==> src/rtl/word_serial_adder_if.sv <==
// word_serial_adder_if: operand-in and result-out streams of the word-serial adder.
interface word_serial_adder_if #(
  parameter int MAX_BEATS = 16,
  localparam int LW = $clog2(MAX_BEATS + 1)
);
  logic          in_valid;
  logic          in_ready;
  logic [31:0]   in_a;
  logic [31:0]   in_b;
  logic          in_first;
  logic          in_last;
  logic          in_sub;
  logic          out_valid;
  logic          out_ready;
  logic [31:0]   out_sum;
  logic          out_last;
  logic          out_cout;
  logic          out_ovf;
  logic [LW-1:0] out_len;
  logic          out_err;
  modport master (
    output in_valid, in_a, in_b, in_first, in_last, in_sub, out_ready,
    input  in_ready, out_valid, out_sum, out_last, out_cout, out_ovf, out_len, out_err
  );
  modport slave (
    input  in_valid, in_a, in_b, in_first, in_last, in_sub, out_ready,
    output in_ready, out_valid, out_sum, out_last, out_cout, out_ovf, out_len, out_err
  );
endinterface

==> src/rtl/word_serial_adder.sv <==
// word_serial_adder: LSW-first multi-precision add/sub, one 32-bit word per beat, carry chained across beats.
module word_serial_adder #(
  parameter int MAX_BEATS = 16,
  localparam int LW = $clog2(MAX_BEATS + 1)
) (
  input logic clk,
  input logic rst_n,
  word_serial_adder_if.slave bus
);
  typedef enum logic {IDLE, BUSY} state_t;
  state_t        state_q, state_d;
  logic          carry_q, carry_d, sub_q, sub_d, err_q, err_d;
  logic [LW-1:0] cnt_q, cnt_d;
  logic          out_valid_q, out_valid_d, out_last_q, out_last_d;
  logic          out_cout_q, out_cout_d, out_ovf_q, out_ovf_d, out_err_q, out_err_d;
  logic [31:0]   out_sum_q, out_sum_d;
  logic [LW-1:0] out_len_q, out_len_d;
  logic          accept, start, sub, cin, cout, sat, err_cur;
  logic [31:0]   b_eff, sum;
  logic [16:0]   lo, hi0, hi1;
  logic [LW-1:0] cnt_cur;
  assign bus.in_ready  = !out_valid_q | bus.out_ready;
  assign bus.out_valid = out_valid_q;
  assign bus.out_sum   = out_sum_q;
  assign bus.out_last  = out_last_q;
  assign bus.out_cout  = out_cout_q;
  assign bus.out_ovf   = out_ovf_q;
  assign bus.out_len   = out_len_q;
  assign bus.out_err   = out_err_q;
  // Carry-select core: upper half precomputed for both carries, picked by the lower half's carry.
  always_comb begin
    accept  = bus.in_valid & bus.in_ready;
    start   = bus.in_first | (state_q == IDLE);
    sub     = start ? bus.in_sub : sub_q;
    cin     = start ? bus.in_sub : carry_q;
    b_eff   = sub ? ~bus.in_b : bus.in_b;
    lo      = {1'b0, bus.in_a[15:0]} + {1'b0, b_eff[15:0]} + {16'b0, cin};
    hi0     = {1'b0, bus.in_a[31:16]} + {1'b0, b_eff[31:16]};
    hi1     = {1'b0, bus.in_a[31:16]} + {1'b0, b_eff[31:16]} + 17'd1;
    {cout, sum} = {lo[16] ? hi1 : hi0, lo[15:0]};
    sat     = cnt_q == LW'(MAX_BEATS);
    cnt_cur = start ? LW'(1) : (sat ? cnt_q : cnt_q + LW'(1));
    err_cur = start ? (!bus.in_first | (state_q == BUSY)) : (err_q | sat);
  end
  always_comb begin
    state_d     = accept ? (bus.in_last ? IDLE : BUSY) : state_q;
    carry_d     = accept ? (!bus.in_last & cout) : carry_q;
    sub_d       = accept ? sub : sub_q;
    cnt_d       = accept ? (bus.in_last ? '0 : cnt_cur) : cnt_q;
    err_d       = accept ? (!bus.in_last & err_cur) : err_q;
    out_valid_d = accept | (out_valid_q & !bus.out_ready);
    out_sum_d   = accept ? sum : out_sum_q;
    out_last_d  = accept ? bus.in_last : out_last_q;
    out_cout_d  = accept ? (bus.in_last & (cout ^ sub)) : out_cout_q;
    out_ovf_d   = accept ? (bus.in_last & (bus.in_a[31] == b_eff[31]) & (sum[31] != bus.in_a[31])) : out_ovf_q;
    out_len_d   = accept ? (bus.in_last ? cnt_cur : '0) : out_len_q;
    out_err_d   = accept ? (bus.in_last & err_cur) : out_err_q;
  end
  always_ff @(posedge clk or negedge rst_n) begin
    if (!rst_n) begin
      state_q     <= IDLE;
      carry_q     <= 1'b0;
      sub_q       <= 1'b0;
      cnt_q       <= '0;
      err_q       <= 1'b0;
      out_valid_q <= 1'b0;
      out_sum_q   <= '0;
      out_last_q  <= 1'b0;
      out_cout_q  <= 1'b0;
      out_ovf_q   <= 1'b0;
      out_len_q   <= '0;
      out_err_q   <= 1'b0;
    end else begin
      state_q     <= state_d;
      carry_q     <= carry_d;
      sub_q       <= sub_d;
      cnt_q       <= cnt_d;
      err_q       <= err_d;
      out_valid_q <= out_valid_d;
      out_sum_q   <= out_sum_d;
      out_last_q  <= out_last_d;
      out_cout_q  <= out_cout_d;
      out_ovf_q   <= out_ovf_d;
      out_len_q   <= out_len_d;
      out_err_q   <= out_err_d;
    end
  end
endmodule

==> src/flat_wrapper.sv <==
// flat-port wrapper written by rule: the top's interface ports become plain ports
module word_serial_adder_flat 
#(
  parameter int MAX_BEATS = 16,
  localparam int LW = $clog2(MAX_BEATS + 1)
)
  (clk, rst_n, bus_in_valid, bus_in_a, bus_in_b, bus_in_first, bus_in_last, bus_in_sub, bus_out_ready, bus_in_ready, bus_out_valid, bus_out_sum, bus_out_last, bus_out_cout, bus_out_ovf, bus_out_len, bus_out_err);
  word_serial_adder_if #(.MAX_BEATS(MAX_BEATS)) bus_i ();
  input logic clk;
  input logic rst_n;
  input wire logic [$bits(bus_i.in_valid)-1:0] bus_in_valid;
  input wire logic [$bits(bus_i.in_a)-1:0] bus_in_a;
  input wire logic [$bits(bus_i.in_b)-1:0] bus_in_b;
  input wire logic [$bits(bus_i.in_first)-1:0] bus_in_first;
  input wire logic [$bits(bus_i.in_last)-1:0] bus_in_last;
  input wire logic [$bits(bus_i.in_sub)-1:0] bus_in_sub;
  input wire logic [$bits(bus_i.out_ready)-1:0] bus_out_ready;
  output wire logic [$bits(bus_i.in_ready)-1:0] bus_in_ready;
  output wire logic [$bits(bus_i.out_valid)-1:0] bus_out_valid;
  output wire logic [$bits(bus_i.out_sum)-1:0] bus_out_sum;
  output wire logic [$bits(bus_i.out_last)-1:0] bus_out_last;
  output wire logic [$bits(bus_i.out_cout)-1:0] bus_out_cout;
  output wire logic [$bits(bus_i.out_ovf)-1:0] bus_out_ovf;
  output wire logic [$bits(bus_i.out_len)-1:0] bus_out_len;
  output wire logic [$bits(bus_i.out_err)-1:0] bus_out_err;
  assign bus_i.in_valid = bus_in_valid;
  assign bus_i.in_a = bus_in_a;
  assign bus_i.in_b = bus_in_b;
  assign bus_i.in_first = bus_in_first;
  assign bus_i.in_last = bus_in_last;
  assign bus_i.in_sub = bus_in_sub;
  assign bus_i.out_ready = bus_out_ready;
  assign bus_in_ready = bus_i.in_ready;
  assign bus_out_valid = bus_i.out_valid;
  assign bus_out_sum = bus_i.out_sum;
  assign bus_out_last = bus_i.out_last;
  assign bus_out_cout = bus_i.out_cout;
  assign bus_out_ovf = bus_i.out_ovf;
  assign bus_out_len = bus_i.out_len;
  assign bus_out_err = bus_i.out_err;
  word_serial_adder #(.MAX_BEATS(MAX_BEATS)) u_core (.clk(clk), .rst_n(rst_n), .bus(bus_i));
endmodule
==> config.mk <==
export PLATFORM = asap7
export DESIGN_NAME = word_serial_adder_flat
export DESIGN_NICKNAME = d
export VERILOG_FILES = /design/src/rtl/word_serial_adder_if.sv /design/src/rtl/word_serial_adder.sv /design/src/flat_wrapper.sv
export SDC_FILE = /design/constraint.sdc
export NUM_CORES = 1
export LEC_CHECK = 0
export BUFFER_PORTS_ARGS = -buffer_cell BUFx2_ASAP7_75t_R
export CAP_MARGIN = 20
export CORE_AREA = 1 1 14 14.2
export CORNER = WC
export CTS_CLUSTER_DIAMETER = 40
export DETAILED_ROUTE_END_ITERATION = 7
export DIE_AREA = 0 0 15 15.2
export GPL_TIMING_DRIVEN = 0
export HOLD_SLACK_MARGIN = 12.0
export PLACE_DENSITY = 0.79
export SLEW_MARGIN = 40
export SYNTH_ARGS = -nofsm -noshare
export SYNTH_HDL_FRONTEND = slang
export SYNTH_SLANG_ARGS = --single-unit
export TNS_END_PERCENT = 20
==> constraint.sdc <==
# times in ps, capacitances in fF
create_clock -name clk -period 910 [get_ports clk]
set_input_delay 45.5 -clock clk [delete_from_list [all_inputs] [get_ports clk]]
set_output_delay 45.5 -clock clk [all_outputs]
set_load 0.5 [all_outputs]
==> impl_metrics.tcl <==
set metrics [dict create \
    grt_max_degree 26 \
    pre_cts_ws_ps -203.4 \
    clock_sinks 51 \
    syn_area_per_cell_um2 0.1259 \
    crit_type "reg -> reg" \
    grt_usage_pct 9.943 \
    failed_checks "negative setup slack" \
    layout_min_cycle_time_ps 957.8 \
    antenna_left 0 \
    worstHoldPathType "in -> reg" \
    critPathRequiredTime_ps 969 \
    max_cap_viol_count 0 \
    overflow 0 \
    fin_hold_ws_ps 16.31 \
    diodes 0 \
    routed_wl_um 1888 \
    grt_pass1_vias 6297 \
    wl_m4_um 202 \
    p_leak_uw 1.070 \
    cp_max_fo 5 \
    grt_first_pass_wirelength_um 2978 \
    syn2layout_area_growth_pct 19.04 \
    rsz0062_at_grt "true" \
    synthDistinctLibCells 49 \
    cts-htree-levels 2 \
    regArea_um2 19.33 \
    vdd.ir_drop.worst_mv 0.9883 \
    design.die.area_um2 228.0 \
    cp_cell_sequence "BUFx6f, OR3x1, BUFx6f, AND2x4, XNOR2x2, FAx1, INVx1, BUFx3, OR4x1, OA211x2, OA21x2, AO31x2, AOI211x1, OA31x2, OR4x1, AOI22x1, AO21x1, OA211x2, XNOR2x1, AO21x2" \
    synth_top_area_cell "DFFASRHQNx1" \
    via_count 6964 \
    max_freq_ghz 1.044 \
    drt_iter0_markers 180 \
    wl_per_cell_um 1.911 \
    port_buffers 104 \
    cp_slowest_cell "DFFASRHQNx1" \
    netlist_top_cells_area "DFFASRHQNx1 (22%), XNOR2x2 (13%), AO21x1 (7.7%), AND2x2 (5.6%), OA21x2 (5.1%)" \
    via_per_inst 7.049 \
    status "complete, but fails checks" \
    netlist.area_leader.share_pct 21.93 \
    hold_viol_final 0 \
    first_pass_iters 6 \
    power.density_nw_per_um2 2834 \
    fp.dieH_um 15.20 \
    clock_skew_ps 6.311 \
    ys_seq_elements 51 \
    route.detailed.drc 0 \
    layout-drive-gt1-share_pct 50.67 \
    setup_slack_ps -47.77 \
    slowest_delay_ps 100 \
    clk_pin_slew_ps 44 \
    hpwl_um 1534 \
    setup_viol 11 \
    die_w_um 15 \
    critPathCaptureType "flip-flop" \
    seq_area_frac_synth_pct 21.93 \
    final_core_util_pct 62.47 \
    synth_top_flop_cell "DFFASRHQNx1" \
    netlist_area_um2 88.15 \
    m2_length_um 738 \
    arrival_ps 1017 \
    cts_buffers 5 \
    fill_cells 941 \
    clock_latency_ps 86 \
    tightest_slew_ps 151.5 \
    slew_headroom_pct 52.67 \
    root_buffer "BUFx4" \
    gp_congestion 0.5638 \
    async_flop_share_pct 100.0 \
    core-area_um2 168.0 \
    final_nets 965 \
    rows 48 \
    start_kind "flip-flop" \
    ys_warn_count 1 \
    initial_core_util_pct 52.48 \
    cts_buffer_depth 2 \
    synthCells 700 \
    cts_tree "built" \
    multiInputGateArea_um2 62.36 \
    ios 114 \
    wl_m3_um 891 \
    placed_area_um2 101.7 \
    slew_viol_final 0 \
    finalCritPeriodShare_pct 105.2 \
    design_area_um2 104.9 \
]
## report_power, final
part	switching [uW]	total [uW]	leakage, uW	internal (uW)
registers	5.00	70.2	0.120	65.0
logic	87.7	200	0.937	111
clock network	17.9	27.4	0.0132	9.48
## cell type report
cell class / instances / share of cell area (%)
Buffer: 35 / 3.182
Clock buffer: 5 / 0.4863
Clock inverter: 3 / 0.2779
Inverter: 77 / 3.210
Multi-Input combinational cell: 533 / 59.43
Sequential cell: 51 / 18.42
Tap cell: 96 / 2.668
Tie cell: 51 / 2.126
Timing Repair Buffer: 137 / 10.20
## critical path: cells and delay by family (launching register included)
family	cells	cell delay (ps)
buf+inv	4	148
xor+xnor	2	63
fa+ha+maj	1	55
compound gates	9	399
simple gates	4	160
flops	1	100
## layer usage
layer	track usage (%)	vias to the layer above	part of all wire [%]
M2	23.42	3781	39
M6	0	0	0
M5	2.246	0	3.0
M3	20.02	409	47
M4	2.628	62	11
M7	0	-	0
M1	-	2712	-
## flip-flops by register name (all words and copies together), names as in the netlist
name                  count
u_core.bus.out_cout       1
u_core.bus.out_err        1
u_core.bus.out_last       1
u_core.bus.out_len        5
u_core.bus.out_ovf        1
u_core.bus.out_sum       32
u_core.bus.out_valid      1
u_core.carry_q            1
u_core.cnt_q              5
u_core.err_q              1
u_core.state_q            1
u_core.sub_q              1
## Yosys cell counts (7+ instances only)
cell / number
AO21x1: 78
INVx1: 77
XNOR2x2: 74
AND2x2: 56
DFFASRHQNx1: 51
OA21x2: 44
OR3x1: 30
AND3x1: 27
BUFx2: 27
NAND2x1: 25
NOR2x1: 22
XOR2x2: 22
OR2x2: 20
OA211x2: 19
OAI22x1: 12
OAI21x1: 11
AOI21x1: 9
MAJx2: 8
AO221x1: 7
AO31x2: 7
AO32x1: 7
XNOR2x1: 7
## path summary, 6_finish.rpt
path / from / endpoint / slack (ps) / depth (start not counted)
max in group asynchronous: rst_n / u_core.cnt_q[1] / 844 / 4
max reg2reg: u_core.state_q / u_core.bus.out_sum[15] / -48 / 20
min: bus_in_valid / u_core.bus.out_sum[10] / 16 / 3
min reg2reg: u_core.bus.out_len[2] / u_core.bus.out_len[2] / 82 / 1
min in group asynchronous: rst_n / u_core.bus.out_sum[8] / 29 / 4
max: u_core.state_q / u_core.bus.out_sum[15] / -48 / 20
## through the flow
| stage | total power [uW] | TNS (ps) | cells |
|---|---|---|---|
| after detailed placement | 266.2 | -3293 | 952 |
| after global placement | 264.2 | -3232 | 950 |
| after global routing | 308.7 | -593.3 | 988 |
| after floorplan | 227.0 | -902.3 | 750 |
| final | 297.4 | -214.6 | 988 |
| after CTS | 296.9 | -501.6 | 983 |
## kinds of logic after synthesis
family	Yosys count	synth area share, %
adders and majority gates	11	1.886
xor gates and xnor gates	105	19.25
AOI/OAI and AO/OA	216	27.99
other	1	0.04962
buffers and inverters	115	7.741
DFF	51	21.93
and+or+nand+nor	201	21.15
## placed cells by master (no fill, tap or decap), types with 4 or more instances in the layout
| cell type | count |
|---|---|
| AND2x2 | 54 |
| AND3x1 | 24 |
| AND4x1 | 6 |
| AO21x1 | 78 |
| AO221x1 | 7 |
| AO22x1 | 5 |
| AO31x2 | 7 |
| AO32x1 | 7 |
| AOI21x1 | 9 |
| BUFx2 | 152 |
| BUFx3 | 4 |
| BUFx4 | 6 |
| BUFx6f | 10 |
| DFFASRHQNx1 | 51 |
| INVx1 | 77 |
| MAJx2 | 8 |
| NAND2x1 | 24 |
| NOR2x1 | 22 |
| NOR3x1 | 4 |
| OA211x2 | 19 |
| OA21x2 | 44 |
| OAI21x1 | 11 |
| OAI22x1 | 12 |
| OR2x2 | 19 |
| OR3x1 | 30 |
| TIEHIx1 | 51 |
| XNOR2x1 | 7 |
| XNOR2x2 | 74 |
| XOR2x2 | 22 |
## repair_timing
action | in CTS | in global routing
hold buffers | 5 | 0
endpoints found under the setup margin | 26 | 22
setup buffers | 20 | 6
pin swaps | 27 | 16
hold endpoints to repair | 54 | 0
resized for setup | 17 | 5
Note: power is estimated with default switching activity, not from simulation.
